### config.mk
export PLATFORM = asap7
export DESIGN_NAME = mem_port_arbiter_flat
export DESIGN_NICKNAME = d
export VERILOG_FILES = /design/src/rtl/mem_port_arbiter_if.sv /design/src/rtl/mem_port_arbiter.sv /design/src/flat_wrapper.sv
export SDC_FILE = /design/constraint.sdc
export NUM_CORES = 1
export LEC_CHECK = 0
export BUFFER_PORTS_ARGS = -buffer_cell BUFx2_ASAP7_75t_R
export CORE_ASPECT_RATIO = 1.75
export CORE_MARGIN = 0.5
export CORE_UTILIZATION = 40
export CORNER = TC
export CTS_BUF_LIST = BUFx8_ASAP7_75t_R BUFx16f_ASAP7_75t_R
export CTS_CLUSTER_DIAMETER = 25
export DETAILED_ROUTE_END_ITERATION = 16
export PLACE_DENSITY = 0.82
export SYNTH_ARGS = -nofsm -noshare
export SYNTH_HDL_FRONTEND = slang
export SYNTH_SLANG_ARGS = --single-unit
### constraint.sdc
# times in ps, capacitances in fF
create_clock -name clk -period 240 [get_ports clk]
set_input_delay 24 -clock clk [delete_from_list [all_inputs] [get_ports clk]]
set_output_delay 24 -clock clk [all_outputs]
set_load 2 [all_outputs]
### src/rtl/mem_port_arbiter_if.sv
// Bundle of the fetch port, data port and shared memory pins of the memory
// port arbiter. The slave view belongs to the arbiter. The master view
// belongs to the requesters and the memory together.
interface mem_port_arbiter_if;
    logic        i_read;
    logic [15:0] i_address;
    logic        i_resp;
    logic [15:0] i_rdata;

    logic        d_read;
    logic        d_write;
    logic [15:0] d_address;
    logic [15:0] d_wdata;
    logic [1:0]  d_byte_enable;
    logic        d_resp;
    logic [15:0] d_rdata;

    logic        mem_resp;
    logic [15:0] mem_rdata;
    logic        mem_read;
    logic        mem_write;
    logic [1:0]  mem_byte_enable;
    logic [15:0] mem_address;
    logic [15:0] mem_wdata;

    modport slave (
        input  i_read, i_address,
        input  d_read, d_write, d_address, d_wdata, d_byte_enable,
        input  mem_resp, mem_rdata,
        output i_resp, i_rdata, d_resp, d_rdata,
        output mem_read, mem_write, mem_byte_enable, mem_address, mem_wdata
    );

    modport master (
        output i_read, i_address,
        output d_read, d_write, d_address, d_wdata, d_byte_enable,
        output mem_resp, mem_rdata,
        input  i_resp, i_rdata, d_resp, d_rdata,
        input  mem_read, mem_write, mem_byte_enable, mem_address, mem_wdata
    );
endinterface

### src/rtl/mem_port_arbiter.sv
// Shares the single LC-3b memory port between instruction fetch (I) and the
// mem stage (D). D has priority. After STARVE_LIMIT consecutive D grants
// taken while I was waiting, the next contested decision goes to I.
// Arbitration happens only in IDLE, so back-to-back accesses are separated
// by one idle bus cycle.
module mem_port_arbiter #(
    parameter int STARVE_LIMIT = 4
) (
    input  logic              clk,
    input  logic              rst_n,
    mem_port_arbiter_if.slave bus
);
    localparam logic [1:0] IDLE    = 2'd0;
    localparam logic [1:0] SERVE_I = 2'd1;
    localparam logic [1:0] SERVE_D = 2'd2;

    localparam logic [3:0] LIMIT = 4'(STARVE_LIMIT);

    logic [1:0] state;
    logic [3:0] streak;
    logic       d_req;
    logic       grant_d;
    logic       grant_i;

    // Grant decision: D wins unless I has been passed over LIMIT times in a row.
    always_comb begin
        d_req   = bus.d_read | bus.d_write;
        grant_d = (state == IDLE) && d_req && !(bus.i_read && (streak == LIMIT));
        grant_i = (state == IDLE) && bus.i_read && !grant_d;
    end

    // Response routing: only the side that owns the bus sees mem_resp.
    always_comb begin
        bus.i_resp  = (state == SERVE_I) & bus.mem_resp;
        bus.d_resp  = (state == SERVE_D) & bus.mem_resp;
        bus.i_rdata = bus.mem_rdata;
        bus.d_rdata = bus.mem_rdata;
    end

    // Grant latching, service hold until mem_resp, and starvation counting.
    always_ff @(posedge clk or negedge rst_n) begin
        if (!rst_n) begin
            state               <= IDLE;
            streak              <= 4'd0;
            bus.mem_read        <= 1'b0;
            bus.mem_write       <= 1'b0;
            bus.mem_byte_enable <= 2'b00;
            bus.mem_address     <= 16'h0000;
            bus.mem_wdata       <= 16'h0000;
        end else begin
            case (state)
                IDLE: begin
                    if (grant_d) begin
                        state               <= SERVE_D;
                        bus.mem_read        <= bus.d_read & ~bus.d_write;
                        bus.mem_write       <= bus.d_write;
                        bus.mem_byte_enable <= bus.d_byte_enable;
                        bus.mem_address     <= bus.d_address;
                        bus.mem_wdata       <= bus.d_wdata;
                        if (!bus.i_read) begin
                            streak <= 4'd0;
                        end else if (streak != LIMIT) begin
                            streak <= streak + 4'd1;
                        end
                    end else if (grant_i) begin
                        // Fetch is always a full-word read; write data is left alone.
                        state               <= SERVE_I;
                        bus.mem_read        <= 1'b1;
                        bus.mem_write       <= 1'b0;
                        bus.mem_byte_enable <= 2'b11;
                        bus.mem_address     <= bus.i_address;
                        streak              <= 4'd0;
                    end
                end
                SERVE_I, SERVE_D: begin
                    // A requester dropping mid-service is ignored; only mem_resp ends it.
                    if (bus.mem_resp) begin
                        state         <= IDLE;
                        bus.mem_read  <= 1'b0;
                        bus.mem_write <= 1'b0;
                    end
                end
                default: begin
                    state         <= IDLE;
                    bus.mem_read  <= 1'b0;
                    bus.mem_write <= 1'b0;
                end
            endcase
        end
    end
endmodule

### src/flat_wrapper.sv
// flat-port wrapper written by rule: the top's interface ports become plain ports
module mem_port_arbiter_flat 
#(
    parameter int STARVE_LIMIT = 4
)
  (clk, rst_n, bus_i_read, bus_i_address, bus_d_read, bus_d_write, bus_d_address, bus_d_wdata, bus_d_byte_enable, bus_mem_resp, bus_mem_rdata, bus_i_resp, bus_i_rdata, bus_d_resp, bus_d_rdata, bus_mem_read, bus_mem_write, bus_mem_byte_enable, bus_mem_address, bus_mem_wdata);
  mem_port_arbiter_if bus_i ();
  input  logic clk;
  input  logic rst_n;
  input wire logic [$bits(bus_i.i_read)-1:0] bus_i_read;
  input wire logic [$bits(bus_i.i_address)-1:0] bus_i_address;
  input wire logic [$bits(bus_i.d_read)-1:0] bus_d_read;
  input wire logic [$bits(bus_i.d_write)-1:0] bus_d_write;
  input wire logic [$bits(bus_i.d_address)-1:0] bus_d_address;
  input wire logic [$bits(bus_i.d_wdata)-1:0] bus_d_wdata;
  input wire logic [$bits(bus_i.d_byte_enable)-1:0] bus_d_byte_enable;
  input wire logic [$bits(bus_i.mem_resp)-1:0] bus_mem_resp;
  input wire logic [$bits(bus_i.mem_rdata)-1:0] bus_mem_rdata;
  output wire logic [$bits(bus_i.i_resp)-1:0] bus_i_resp;
  output wire logic [$bits(bus_i.i_rdata)-1:0] bus_i_rdata;
  output wire logic [$bits(bus_i.d_resp)-1:0] bus_d_resp;
  output wire logic [$bits(bus_i.d_rdata)-1:0] bus_d_rdata;
  output wire logic [$bits(bus_i.mem_read)-1:0] bus_mem_read;
  output wire logic [$bits(bus_i.mem_write)-1:0] bus_mem_write;
  output wire logic [$bits(bus_i.mem_byte_enable)-1:0] bus_mem_byte_enable;
  output wire logic [$bits(bus_i.mem_address)-1:0] bus_mem_address;
  output wire logic [$bits(bus_i.mem_wdata)-1:0] bus_mem_wdata;
  assign bus_i.i_read = bus_i_read;
  assign bus_i.i_address = bus_i_address;
  assign bus_i.d_read = bus_d_read;
  assign bus_i.d_write = bus_d_write;
  assign bus_i.d_address = bus_d_address;
  assign bus_i.d_wdata = bus_d_wdata;
  assign bus_i.d_byte_enable = bus_d_byte_enable;
  assign bus_i.mem_resp = bus_mem_resp;
  assign bus_i.mem_rdata = bus_mem_rdata;
  assign bus_i_resp = bus_i.i_resp;
  assign bus_i_rdata = bus_i.i_rdata;
  assign bus_d_resp = bus_i.d_resp;
  assign bus_d_rdata = bus_i.d_rdata;
  assign bus_mem_read = bus_i.mem_read;
  assign bus_mem_write = bus_i.mem_write;
  assign bus_mem_byte_enable = bus_i.mem_byte_enable;
  assign bus_mem_address = bus_i.mem_address;
  assign bus_mem_wdata = bus_i.mem_wdata;
  mem_port_arbiter #(.STARVE_LIMIT(STARVE_LIMIT)) u_core (.clk(clk), .rst_n(rst_n), .bus(bus_i));
endmodule
# Word level (Yosys, flattened, before mapping)
# Cells that the tools add are included.
dict set report totals {
  reg_bits 42
  out_inout_bits 70
  elab_cells 53
}
dict set report op_classes {
  n_addsub 1
  eq_ne 7
  n_mux 19
  bitwise_logic 5
  n_reduce_logical 14
}
# operator n
set op_table {}
lappend op_table {{$mux W16} 2}
lappend op_table {{$mux W4} 4}
lappend op_table {{$mux W2} 5}
lappend op_table {{$reduce_and A2 Y1} 3}
lappend op_table {{$logic_and A1 B1 Y1} 5}
lappend op_table {{$mux W1} 5}
lappend op_table {{$add A4 B1 Y4 const B} 1}
lappend op_table {{$eq A4 B3 Y1 const B} 1}
lappend op_table {{$ne A4 B3 Y1 const B} 1}
lappend op_table {{$pmux W1 S2} 2}
lappend op_table {{$pmux W2 S2} 1}
lappend op_table {{$and A1 B1 Y1} 3}
lappend op_table {{$ne A3 B1 Y1 const B} 1}
lappend op_table {{$ne A3 B3 Y1 const B} 1}
lappend op_table {{$reduce_and A3 Y1} 1}
lappend op_table {{$eq A2 B1 Y1 const B} 1}
lappend op_table {{$eq A2 B2 Y1 const B} 1}
lappend op_table {{$logic_not A1 Y1} 2}
lappend op_table {{$logic_not A2 Y1} 1}
lappend op_table {{$ne A2 B2 Y1 const B} 1}
lappend op_table {{$reduce_bool A2 Y1} 1}
lappend op_table {{$reduce_or A2 Y1} 1}
lappend op_table {{$not A1 Y1} 1}
lappend op_table {{$or A1 B1 Y1} 1}

# Depth between registers and ports, before layout
# Gate-level depths: netlist of the first run.
dict set report logic_depth {
  word_depth 9
  depth_mapped 6
  depth_no_buf 4
}

# Worst setup path before layout of the first run
# Ideal clock, no wire load.
dict set report synth_timing {
  path_kind {flip-flop to flip-flop}
  start {register u_core.state[1]}
  end {register, netlist name u_core.bus.mem_read}
  setup_time_ps 19.8
  arrival_time_ps 233.0
  required_ps 220.2
  setup_slack_ps -12.7
  path_stages_with_launch 6
  n_path_buf 1
  period_less_slack_ps 252.7
  path_cell_list {DFFASRHQNx1 > OA211x2 > OA31x2 > BUFx6f > NAND2x1 > AND3x2}
}
dict set report synth_between {
  elab_chain_len 7
  elab_cells_between_ends 14
  cone_classes {eq/ne: 4; mux: 2; reduce/logical: 8}
}
# element line_no
set synth_lines {}
lappend synth_lines {{start: declaration} mem_port_arbiter.sv:19} ;# logic [1:0] state;
lappend synth_lines {{start signal: assignment} mem_port_arbiter.sv:43} ;# state <= IDLE;
lappend synth_lines {{start signal: assignment} mem_port_arbiter.sv:54} ;# state <= SERVE_D;
lappend synth_lines {{start signal: assignment} mem_port_arbiter.sv:67} ;# state <= SERVE_I;
lappend synth_lines {{$logic_not A2 Y1} {mem_port_arbiter.sv:28, mem_port_arbiter.sv:29, mem_port_arbiter.sv:51}}
lappend synth_lines {{$logic_and A1 B1 Y1 (2 in series)} mem_port_arbiter.sv:28} ;# grant_d = (state == IDLE) && d_req && !(bus.i_read && (streak == LIMIT));
lappend synth_lines {{$logic_not A1 Y1} mem_port_arbiter.sv:29} ;# grant_i = (state == IDLE) && bus.i_read && !grant_d;
lappend synth_lines {{$logic_and A1 B1 Y1} mem_port_arbiter.sv:29}
lappend synth_lines {{$ne A3 B1 Y1 (no source line)} --}
lappend synth_lines {{$reduce_and A2 Y1 (no source line)} --}
# Parallel ways exist; a longest one is shown, timed or not.
# A chain may end at the register's enable or synchronous reset.

# Worst setup path in the final report of the first run
dict set report layout_timing {
  start {register u_core.state[0]}
  end {register, netlist name u_core.bus.mem_read}
}
dict set report layout_between {
  elab_chain_len 7
  elab_cells_between_ends 14
  cone_classes {eq/ne: 4; mux: 2; reduce/logical: 8}
}
# element line_no
set layout_lines {}
lappend layout_lines {{$logic_not A2 Y1} {mem_port_arbiter.sv:28, mem_port_arbiter.sv:29, mem_port_arbiter.sv:51}}
lappend layout_lines {{$logic_and A1 B1 Y1 (2 in series)} mem_port_arbiter.sv:28}
lappend layout_lines {{$logic_not A1 Y1} mem_port_arbiter.sv:29}
lappend layout_lines {{$logic_and A1 B1 Y1} mem_port_arbiter.sv:29}
lappend layout_lines {{$ne A3 B1 Y1 (no source line)} --}
lappend layout_lines {{$reduce_and A2 Y1 (no source line)} --}
# Parallel ways exist; a longest one is shown, timed or not.

==> results of run 1 <==
[cell usage in the layout (no fill, tap or decap)]
cell	instances
OA21x2_ASAP7_75t_R	19
AO221x1_ASAP7_75t_R	16
NOR2x1_ASAP7_75t_R	19
BUFx6f_ASAP7_75t_R	5
DFFASRHQNx1_ASAP7_75t_R	42
XOR2x2_ASAP7_75t_R	2
TIEHIx1_ASAP7_75t_R	42
OR2x2_ASAP7_75t_R	1
BUFx8_ASAP7_75t_R	5
OR3x1_ASAP7_75t_R	5
NAND2x2_ASAP7_75t_R	3
AO32x1_ASAP7_75t_R	3
BUFx2_ASAP7_75t_R	111
AO21x1_ASAP7_75t_R	21
INVx1_ASAP7_75t_R	46
OAI21x1_ASAP7_75t_R	1
OA31x2_ASAP7_75t_R	1
AND2x2_ASAP7_75t_R	16
NAND2x1_ASAP7_75t_R	4
AND3x1_ASAP7_75t_R	5
AND4x2_ASAP7_75t_R	1
AO21x2_ASAP7_75t_R	1
AND3x2_ASAP7_75t_R	1
BUFx3_ASAP7_75t_R	7
OA211x2_ASAP7_75t_R	1
[final cells by class]
cell class                 count  area, um2  share of cell area, %
multi-input combinational    120       12.4                   27.4
tap                           90       2.62                   5.82
sequential                    42       15.9                   35.3
timing repair buffer         123       9.43                   20.9
clock buffer                   5      0.875                   1.94
tie                           42       1.84                   4.08
clock inverter                 2     0.0875                  0.194
inverter                      44       1.92                   4.27
[per-layer routing]
metal,part of all wire [%],vias up,wire [um]
M1,-,990,-
M2,29,1345,202
M3,53,211,374
M4,9.1,101,64
M5,8.8,6,62
M6,0,0,0
M7,0,-,0
[registers in the layout, summed over array words and instances, names as in the netlist]
| name | count |
|---|---|
| u_core.state | 2 |
| u_core.streak | 4 |
| u_core.bus.mem_byte_enable | 2 |
| u_core.bus.mem_write | 1 |
| u_core.bus.mem_read | 1 |
| u_core.bus.mem_wdata | 16 |
| u_core.bus.mem_address | 16 |
[power by group through the flow]
stage	combinational, mW	clock, mW	sequential (mW)
after global routing	0.732	0.145	0.410
after detailed placement	0.692	0	0.409
after global placement	0.684	0	0.408
final	0.697	0.136	0.404
after CTS	0.699	0.139	0.405
after floorplan	0.538	0	0.410
[how the worst min path moves through the flow]
stage | from | end | slack, ps | depth (start not counted)
2_1_floorplan | rst_n | u_core.bus.mem_address[0]$_DFFE_PN0P_ | 3 | 0
3_3_place_gp | bus_mem_rdata[13] | bus_d_rdata[13] | 48 | 0
3_5_place_dp | bus_mem_rdata[13] | bus_d_rdata[13] | 48 | 0
4_1_cts | bus_d_address[6] | u_core.bus.mem_address[6]$_DFFE_PN0P_ | 0.1 | 2
5_1_grt | bus_d_write | u_core.bus.mem_write$_DFFE_PN0P_ | 4 | 3
6_report | bus_d_write | u_core.bus.mem_write$_DFFE_PN0P_ | 4 | 3
[cell families after synthesis]
group / count (synthesis)
simple gates: 55
buf+inv: 89
xor+xnor: 2
other cells: 1
flops: 42
compound gates: 63
[worst register-to-register path: stages (launching register included)]
cell and delay (ps):
DFFASRHQNx1_ASAP7_75t_R 65, OA211x2_ASAP7_75t_R 48, OA31x2_ASAP7_75t_R 34, BUFx3_ASAP7_75t_R 26, NAND2x2_ASAP7_75t_R 14, AND3x2_ASAP7_75t_R 28
[per-stage QoR]
step	utilization [%]	hold WS [ps]	instance area (um2)	setup TNS, ps	std cells
after CTS	53.5	0.115	44.9	0	466
after global placement	51.0	48.1	42.8	0	443
after global routing	53.7	4.49	45.1	0	468
after floorplan	-	2.84	35.8	-38.7	293
after detailed placement	51.0	48.1	42.8	0	443
final	53.7	4.30	45.1	0	468
==> load_flow_metrics.sql, run 1 <==
INSERT INTO impl_metrics (metric_group, metric, value, unit) VALUES
('run_status', 'run_status', 'completed', ''),
('synth', 'distinct_cell_type_count_after_synthesis', '24', ''),
('layout', 'filler_cell_count', '441', ''),
('clock_network', 'clkSlewWorstSetupHoldPaths', '15', 'ps'),
('synth', 'ys_dominant_reg_cell', 'DFFASRHQNx1_ASAP7_75t_R', ''),
('global_routing', 'grt_start_max_net_pins', '43', ''),
('critical_path', 'critPathLaunchType', 'flip-flop', ''),
('critical_path', 'reg2regPathDepth', '5', ''),
('job', 'maxCapViolCount', '0', ''),
('timing', 'finalHoldViolCount', '0', ''),
('layout', 'antennaDiodeCount', '0', ''),
('synth', 'avgSynthCellArea', '0.135', 'um2'),
('routing', 'detailroute.via_count', '2653', ''),
('place', 'dpl.hpwl', '521', 'um'),
('floorplan', 'floorplan.die.width', '7.97', 'um'),
('pwr', 'netSwitchingFraction', '36.3', '%'),
('clock_network', 'cts_resized', '0', ''),
('global_routing', 'grt_pass1_wl', '1140', 'um'),
('clock_network', 'clock_tree.root_cell', 'BUFx8_ASAP7_75t_R', ''),
('critical_path', 'worst-path-stages', '5', ''),
('synth', 'synth_fa_ha_area_share', '0', '%'),
('timing', 'max_slew.worst_pin.slew', '182', 'ps'),
('clock_network', 'clock-sinks', '42', ''),
('critical_path', 'sum_of_buffers_and_inverters_on_the_critical_path', '1', ''),
('pwr', 'power.share.clock', '11.0', '%'),
('place', 'pre_cts_ws', '10.3', 'ps'),
('synth', 'post_synth_most_frequent_cells', '44 x INVx1_ASAP7_75t_R, 42 x DFFASRHQNx1_ASAP7_75t_R, 35 x BUFx2_ASAP7_75t_R', ''),
('timing', 'rsz0062_at_grt', 'no', ''),
('timing', 'finalClockSkew', '2.04', 'ps'),
('floorplan', 'core_region_area', '84.0', 'um2'),
('pwr', 'report.power.total', '1.24', 'mW'),
('pwr', 'power_frac_comb', '56.3', '%'),
('routing', 'drt_pre_antenna_iters', '5', ''),
('floorplan', 'dieArea', '105', 'um2'),
('critical_path', 'critPathMaxFanout', '5', ''),
('synth', 'synthArstFlopShare', '100', '%'),
('clock_network', 'tritoncts', 'done', ''),
('place', 'portBuffers', '93', ''),
('pwr', 'power_switching', '0.449', 'mW'),
('critical_path', 'timing.rr.start', 'u_core.state[0]$_DFFE_PN0P_', ''),
('critical_path', 'crit_family', 'compound AO/OA/AOI/OAI gates', ''),
('synth', 'dominant_combinational_cell_family_by_area_after_synthesis', 'compound AO/OA/AOI/OAI gates', ''),
('clock_network', 'postCtsHoldBufs', '16', ''),
('timing', 'relSlewSlack', '43.0', '%'),
('synth', 'ys_ff_latch', '42', ''),
('global_routing', 'groute.layer.m4.usage', '1.76', '%'),
('clock_network', 'cts.path.max_buffers', '2', ''),
('global_routing', 'aggregate_global_route_resource_usage', '8.75', '%'),
('synth', 'synth-seq-area-share', '46.9', '%'),
('floorplan', 'floorplan.die.height', '13.2', 'um'),
('synth', 'yosys.area.top_type_share', '46.9', '%'),
('timing', 'report.final.slew_viol_count', '0', ''),
('synth', 'yosys-top-cells-area', 'DFFASRHQNx1_ASAP7_75t_R 47%, BUFx2_ASAP7_75t_R 7.5%, AO221x1_ASAP7_75t_R 6.9%', ''),
('clock_network', 'clkLatencyLatePin', '47', 'ps'),
('synth', 'post-synth-top-count-cell', 'INVx1_ASAP7_75t_R', ''),
('place', 'gp_congestion', '0.528', ''),
('timing', 'postLayoutSetupSlackWorst', '6.74', 'ps'),
('timing', 'report.final.setup_viol', '0', ''),
('routing', 'detail_route.wl_per_cell', '1.50', 'um'),
('layout', 'final_net_count', '450', ''),
('synth', 'ys.warnings.count', '1', ''),
('critical_path', 'data_arrival_critical_path', '263', 'ps'),
('synth', 'synth-compound-area-share', '20.6', '%'),
('timing', 'period_needed', '233', 'ps'),
('pwr', 'vdd_drop_max', '6.75', 'mV'),
('timing', 'period_utilization', '97.2', '%'),
('pwr', 'intPower', '0.788', 'mW'),
('pwr', 'power.leakage', '29.5', 'nW'),
('synth', 'mappedNetlistArea', '34.0', 'um2'),
('critical_path', 'slack_of_the_worst_reg_to_reg_path', '7', 'ps'),
('critical_path', 'required', '270', 'ps');
(Power assumes the default switching activity.)
==> run 2: changes to the inputs <==
Settings changed: MAX_ROUTING_LAYER from default to M5.
==> load_flow_metrics.sql, run 2 (same netlist as run 1, synthesis figures left out) <==
INSERT INTO impl_metrics (metric_group, metric, value, unit) VALUES
('pwr', 'power_density', '28200', 'nW/um2'),
('clock_network', 'tritoncts', 'done', ''),
('timing', 'rsz0062_at_grt', 'no', ''),
('critical_path', 'critPathMaxFanout', '5', ''),
('critical_path', 'required', '270', 'ps'),
('place', 'numPlacedInstances', '443', ''),
('timing', 'period_utilization', '97.0', '%'),
('clock_network', 'clock_tree.root_cell', 'BUFx8_ASAP7_75t_R', ''),
('layout', 'finish.utilization', '54.2', '%'),
('floorplan', 'core_region_area', '84.0', 'um2'),
('timing', 'period_needed', '233', 'ps'),
('timing', 'report.final.setup_viol', '0', ''),
('routing', 'wl_m3', '372', 'um'),
('floorplan', 'floorplan.die.height', '13.2', 'um'),
('layout', 'post_layout_nonfiller_instances', '469', ''),
('clock_network', 'clock-sinks', '42', ''),
('routing', 'wl_m4', '52', 'um'),
('routing', 'detail_route.drc_violations', '0', ''),
('floorplan', 'effective_utilization_at_floorplan', '40.5', '%'),
('critical_path', 'data_arrival_critical_path', '263', 'ps'),
('place', 'gp_congestion', '0.592', ''),
('floorplan', 'dieArea', '105', 'um2'),
('floorplan', 'top_level_ports', '142', ''),
('place', 'dpl.hpwl', '517', 'um'),
('timing', 'finalHoldViolCount', '0', ''),
('floorplan', 'core.rowCount', '45', ''),
('routing', 'detail_route.wirelength', '696', 'um'),
('pwr', 'report.power.total', '1.28', 'mW'),
('job', 'maxCapViolCount', '0', ''),
('clock_network', 'post-cts-setup-buffer-count', '0', ''),
('timing', 'report.final.slew_viol_count', '0', ''),
('pwr', 'power.leakage', '30.2', 'nW'),
('layout', 'layout.cells.most_common', 'BUFx2_ASAP7_75t_R', ''),
('clock_network', 'cts_max_level', '2', ''),
('routing', 'detailroute.via_count', '2647', ''),
('layout', 'antennaDiodeCount', '0', ''),
('timing', 'postLayoutSetupSlackWorst', '7.27', 'ps'),
('critical_path', 'critPathKind', 'flip-flop to flip-flop', ''),
('layout', 'area_delta_synth_final', '34.0', '%'),
('run_status', 'run_status', 'completed', ''),
('timing', 'max_slew.worst_pin.slew', '190', 'ps'),
('layout', 'final_net_count', '450', ''),
('timing', 'hold_ws', '4.57', 'ps'),
('routing', 'm2Wirelength', '207', 'um'),
('clock_network', 'clkSlewWorstSetupHoldPaths', '16', 'ps'),
('global_routing', 'number_of_global_route_vias_before_repair', '2717', ''),
('global_routing', 'aggregate_global_route_resource_usage', '11.2', '%'),
('timing', 'timing.fmax', '4300', 'MHz'),
('place', 'portBuffers', '93', ''),
('critical_path', 'critPathLaunchType', 'flip-flop', ''),
('clock_network', 'cts_buffers', '5', ''),
('floorplan', 'floorplan.die.width', '7.97', 'um'),
('global_routing', 'grt_pass1_wl', '1120', 'um'),
('pwr', 'vdd_drop_max', '6.97', 'mV'),
('routing', 'drt_pre_antenna_iters', '5', ''),
('layout', 'biggestRegsByFlops', 'u_core.bus.mem_address: 16 flops, u_core.bus.mem_wdata: 16 flops, u_core.streak: 4 flops', ''),
('clock_network', 'clkLatencyLatePin', '48', 'ps'),
('routing', 'detail_route.vias_per_cell', '5.64', ''),
('layout', 'most-common-layout-cells', '111 x BUFx2_ASAP7_75t_R, 44 x INVx1_ASAP7_75t_R, 42 x DFFASRHQNx1_ASAP7_75t_R, 42 x TIEHIx1_ASAP7_75t_R, 21 x AO21x1_ASAP7_75t_R', ''),
('place', 'pre_cts_ws', '10.4', 'ps'),
('clock_network', 'cts.path.max_buffers', '2', ''),
('timing', 'finalClockSkew', '2.68', 'ps'),
('routing', 'detail_route.wl_per_cell', '1.48', 'um'),
('critical_path', 'timing.critical_path.to_type', 'flip-flop', ''),
('global_routing', 'grt_start_max_net_pins', '43', ''),
('routing', 'first_iter_violations', '104', ''),
('routing', 'antenna_left', '0', ''),
('global_routing', 'gr-total-overflow', '0', ''),
('timing', 'relSlewSlack', '40.6', '%'),
('hold_path', 'worstHoldPathType', 'input port to flip-flop', ''),
('layout', 'layout-drive-gt1-share', '46.7', '%'),
('critical_path', 'slack_of_the_worst_reg_to_reg_path', '7', 'ps');
-- run 2: changes by cell type in the layout (fill, tap and decap cells not counted), sizes merged --
cell,previous run,this run
INV,46,44
BUF,128,131
-- run 2: layout make-up --
cell class              count  area, um2
flip-flops and latches     42       15.9
inverters                  44       1.92
well taps                  90       2.62
tie cells                  42       1.84
clock buffers               8       1.40
multi-input cells         120       12.4
fillers                   446       38.4
repair buffers            123       9.46
-- run 2: critical path, cell delays in order (launching register included) --
cell and delay (ps):
DFFASRHQNx1_ASAP7_75t_R 64, OA211x2_ASAP7_75t_R 47, OA31x2_ASAP7_75t_R 34, BUFx3_ASAP7_75t_R 26
NAND2x2_ASAP7_75t_R 14, AND3x2_ASAP7_75t_R 28
-- run 2: through the flow --
stage                     setup TNS, ps  cell area, um2
after floorplan                   -38.7            35.8
after global placement                0            42.8
after detailed placement              0            42.8
after CTS                             0            45.5
after global routing                  0            45.5
final                                 0            45.5
-- run 2: worst paths after layout --
| kind | startpoint | to | depth (start not counted) |
|---|---|---|---|
| max in group asynchronous | rst_n | u_core.bus.mem_write$_DFFE_PN0P_ | 1 |
| worst min register to register | u_core.bus.mem_wdata[13]$_DFFE_PN0P_ | u_core.bus.mem_wdata[13]$_DFFE_PN0P_ | 2 |
| worst max register to register | u_core.state[0]$_DFFE_PN0P_ | u_core.bus.mem_read$_DFFE_PN0P_ | 5 |
| worst min-delay path | bus_d_write | u_core.bus.mem_write$_DFFE_PN0P_ | 3 |
| min in group asynchronous | rst_n | u_core.bus.mem_address[5]$_DFFE_PN0P_ | 1 |
| worst max-delay path | u_core.state[0]$_DFFE_PN0P_ | u_core.bus.mem_read$_DFFE_PN0P_ | 5 |
-- run 2: where the power goes --
| group | leakage (nW) | total (mW) | internal, mW | switching, mW |
|---|---|---|---|---|
| combinational | 21.0 | 0.699 | 0.365 | 0.334 |
| clock | 1.91 | 0.180 | 0.113 | 0.0670 |
| sequential | 7.32 | 0.405 | 0.352 | 0.0525 |
| total | 30.2 | 1.28 | 0.829 | 0.453 |
-- run 2: layer usage --
metal	GRT usage (%)	vias up	share of wire, %
M4	2.22	106	7.5
M2	15.4	1362	30
M5	5.53	0	8.9
M6	-	0	0
M3	18.4	188	53
M7	-	-	0
M1	-	991	-
-- run 2: what timing repair did --
action	4_1_cts	5_1_grt
setup endpoints to repair	0	1
endpoints found under the hold margin	18	0
hold buffers	18	0
resized for setup	0	1
==> run 3: changes to the inputs <==
Settings changed: BUFFER_PORTS_ARGS -buffer_cell BUFx2_ASAP7_75t_R to default, DONT_BUFFER_PORTS from default to 1, PLACE_DENSITY 0.82 to 0.66.
==> load_flow_metrics.sql, run 3 (same netlist as run 1, synthesis figures left out) <==
INSERT INTO impl_metrics (metric_group, metric, value, unit) VALUES
('floorplan', 'core.rowCount', '45', ''),
('hold_path', 'worstHoldPathType', 'input port to flip-flop', ''),
('global_routing', 'gr-total-overflow', '0', ''),
('pwr', 'power_switching', '0.437', 'mW'),
('layout', 'final_net_count', '414', ''),
('floorplan', 'core_region_area', '84.0', 'um2'),
('clock_network', 'clkSlewWorstSetupHoldPaths', '16', 'ps'),
('timing', 'relSlewSlack', '42.0', '%'),
('layout', 'layout.cell_area.non_filler', '42.5', 'um2'),
('global_routing', 'grt_start_max_net_pins', '43', ''),
('layout', 'filler_cell_count', '436', ''),
('timing', 'postLayoutSetupSlackWorst', '4.92', 'ps'),
('critical_path', 'timing.critical_path.to_type', 'flip-flop', ''),
('pwr', 'power_density', '27200', 'nW/um2'),
('critical_path', 'data_arrival_critical_path', '266', 'ps'),
('critical_path', 'worst_path_max_delay_cell', 'DFFASRHQNx1_ASAP7_75t_R', ''),
('job', 'maxCapViolCount', '0', ''),
('timing', 'timing.fmax', '4250', 'MHz'),
('routing', 'antenna_left', '0', ''),
('routing', 'detail_route.wirelength', '678', 'um'),
('timing', 'finalClockSkew', '2.12', 'ps'),
('pwr', 'report.power.total', '1.16', 'mW'),
('timing', 'report.final.slew_viol_count', '0', ''),
('routing', 'first_iter_violations', '80', ''),
('place', 'numPlacedInstances', '352', ''),
('floorplan', 'top_level_ports', '142', ''),
('timing', 'period_needed', '235', 'ps'),
('clock_network', 'cts.path.max_buffers', '2', ''),
('clock_network', 'clkLatencyLatePin', '48', 'ps'),
('clock_network', 'cts_buffers', '5', ''),
('floorplan', 'floorplan.die.height', '13.2', 'um'),
('place', 'post_dp_cell_area', '36.1', 'um2'),
('critical_path', 'critPathKind', 'flip-flop to flip-flop', ''),
('global_routing', 'number_of_global_route_vias_before_repair', '2598', ''),
('routing', 'drt_pre_antenna_iters', '4', ''),
('place', 'gp_congestion', '0.562', ''),
('critical_path', 'critPathLaunchType', 'flip-flop', ''),
('layout', 'antennaDiodeCount', '0', ''),
('pwr', 'netSwitchingFraction', '37.7', '%'),
('routing', 'detail_route.drc_violations', '0', ''),
('place', 'pre_cts_ws', '10.1', 'ps'),
('timing', 'period_utilization', '97.9', '%'),
('place', 'dpl.hpwl', '458', 'um'),
('routing', 'detail_route.wl_per_cell', '1.57', 'um'),
('critical_path', 'worst_path_largest_cell_delay', '59', 'ps'),
('pwr', 'power_frac_comb', '52.6', '%'),
('critical_path', 'path_cells', 'BUFx3, AND3x1, BUFx6f, AO221x1, OA21x2', ''),
('clock_network', 'post-cts-setup-buffer-count', '0', ''),
('floorplan', 'effective_utilization_at_floorplan', '40.5', '%'),
('pwr', 'power.share.clock', '12.5', '%'),
('layout', 'layout-drive-gt1-share', '41.1', '%'),
('clock_network', 'cts_max_level', '2', ''),
('pwr', 'power.leakage', '26.9', 'nW'),
('layout', 'finish.utilization', '50.6', '%'),
('timing', 'max_slew.worst_pin.slew', '186', 'ps'),
('run_status', 'run_status', 'completed', ''),
('clock_network', 'tritoncts', 'done', ''),
('place', 'portBuffers', '0', ''),
('critical_path', 'critPathMaxFanout', '28', ''),
('timing', 'rsz0062_at_grt', 'no', ''),
('timing', 'hold_ws', '2.84', 'ps'),
('floorplan', 'floorplan.die.width', '7.97', 'um'),
('clock_network', 'clock_tree.root_cell', 'BUFx8_ASAP7_75t_R', ''),
('pwr', 'vdd_drop_max', '4.94', 'mV'),
('layout', 'biggestRegsByFlops', 'u_core.bus.mem_address: 16 flops, u_core.bus.mem_wdata: 16 flops, u_core.streak: 4 flops', ''),
('timing', 'report.final.setup_viol', '0', ''),
('timing', 'final.setup.tns', '0', 'ps'),
('critical_path', 'required', '271', 'ps'),
('layout', 'layout.cells.most_common', 'BUFx2_ASAP7_75t_R', ''),
('layout', 'post_layout_nonfiller_instances', '433', ''),
('timing', 'finalHoldViolCount', '0', ''),
('routing', 'detail_route.vias_per_cell', '5.90', ''),
('layout', 'most-common-layout-cells', '73 x BUFx2_ASAP7_75t_R, 44 x INVx1_ASAP7_75t_R, 42 x DFFASRHQNx1_ASAP7_75t_R, 42 x TIEHIx1_ASAP7_75t_R, 21 x AO21x1_ASAP7_75t_R', ''),
('pwr', 'share_seq_of_total_power', '35.0', '%'),
('routing', 'detailroute.via_count', '2554', ''),
('layout', 'area_delta_synth_final', '25.1', '%'),
('pwr', 'intPower', '0.720', 'mW'),
('global_routing', 'grt_pass1_wl', '1100', 'um'),
('clock_network', 'clock-sinks', '42', ''),
('global_routing', 'aggregate_global_route_resource_usage', '10.9', '%'),
('floorplan', 'dieArea', '105', 'um2');
[run 3: cell count changes in the layout (fill, tap and decap cells not counted)]
| cell | change |
|---|---|
| INVx2_ASAP7_75t_R | +2 |
| BUFx6f_ASAP7_75t_R | -2 |
| INVx3_ASAP7_75t_R | +1 |
| BUFx3_ASAP7_75t_R | +4 |
| BUFx2_ASAP7_75t_R | -38 |
| BUFx8_ASAP7_75t_R | -3 |
[run 3: power by group through the flow]
stage / logic (mW) / registers [mW] / clock network (mW)
3_5_place_dp: 0.578 / 0.409 / 0
4_1_cts: 0.606 / 0.404 / 0.149
2_1_floorplan: 0.538 / 0.410 / 0
6_report: 0.608 / 0.405 / 0.144
3_3_place_gp: 0.572 / 0.408 / 0
5_1_grt: 0.639 / 0.409 / 0.154
[run 3: layer usage]
| metal | routed length, um | global-route usage, % | vias to the layer above |
|---|---|---|---|
| M1 | - | - | 919 |
| M2 | 201 | 15.8 | 1305 |
| M3 | 347 | 17.8 | 227 |
| M4 | 65 | 1.63 | 103 |
| M5 | 64 | 5.21 | 0 |
| M6 | 0 | - | 0 |
| M7 | 0 | - | - |
[run 3: critical path: cells and delay by family, from the launching register on]
family                 cells  cell delay, ps
buffers and inverters      2              61
flip-flops                 1              59
AO/OA/AOI/OAI              2              58
AND/OR/NAND/NOR            1              33
[run 3: path summary, 6_finish.rpt]
path / start / to / slack (ps) / depth (start not counted)
max: u_core.state[0]$_DFFE_PN0P_ / u_core.bus.mem_address[6]$_DFFE_PN0P_ / 5 / 5
min: bus_i_read / u_core.streak[1]$_DFFE_PN0P_ / 3 / 2
max reg2reg: u_core.state[0]$_DFFE_PN0P_ / u_core.bus.mem_address[6]$_DFFE_PN0P_ / 5 / 5
min reg2reg: u_core.bus.mem_write$_DFFE_PN0P_ / u_core.bus.mem_write$_DFFE_PN0P_ / 72 / 2
max in group asynchronous: rst_n / u_core.bus.mem_wdata[2]$_DFFE_PN0P_ / 192 / 1
min in group asynchronous: rst_n / u_core.bus.mem_address[13]$_DFFE_PN0P_ / 9 / 1
[run 3: final cells by class]
class                   count  area [um2]  share of cell area [%]
repair buffers             87        6.75                    15.9
multi-input cells         120        12.4                    29.1
flip-flops and latches     42        15.9                    37.5
tie cells                  42        1.84                    4.32
clock inverters             3       0.190                   0.446
well taps                  90        2.62                    6.18
clock buffers               5       0.875                    2.06
inverters                  44        1.92                    4.53
[run 3: timing repair]
action                     in CTS  in global routing
setup endpoints to repair       0                  6
hold buffers                   73                  0
hold endpoints to repair       82                  0
gates resized for setup         0                  1
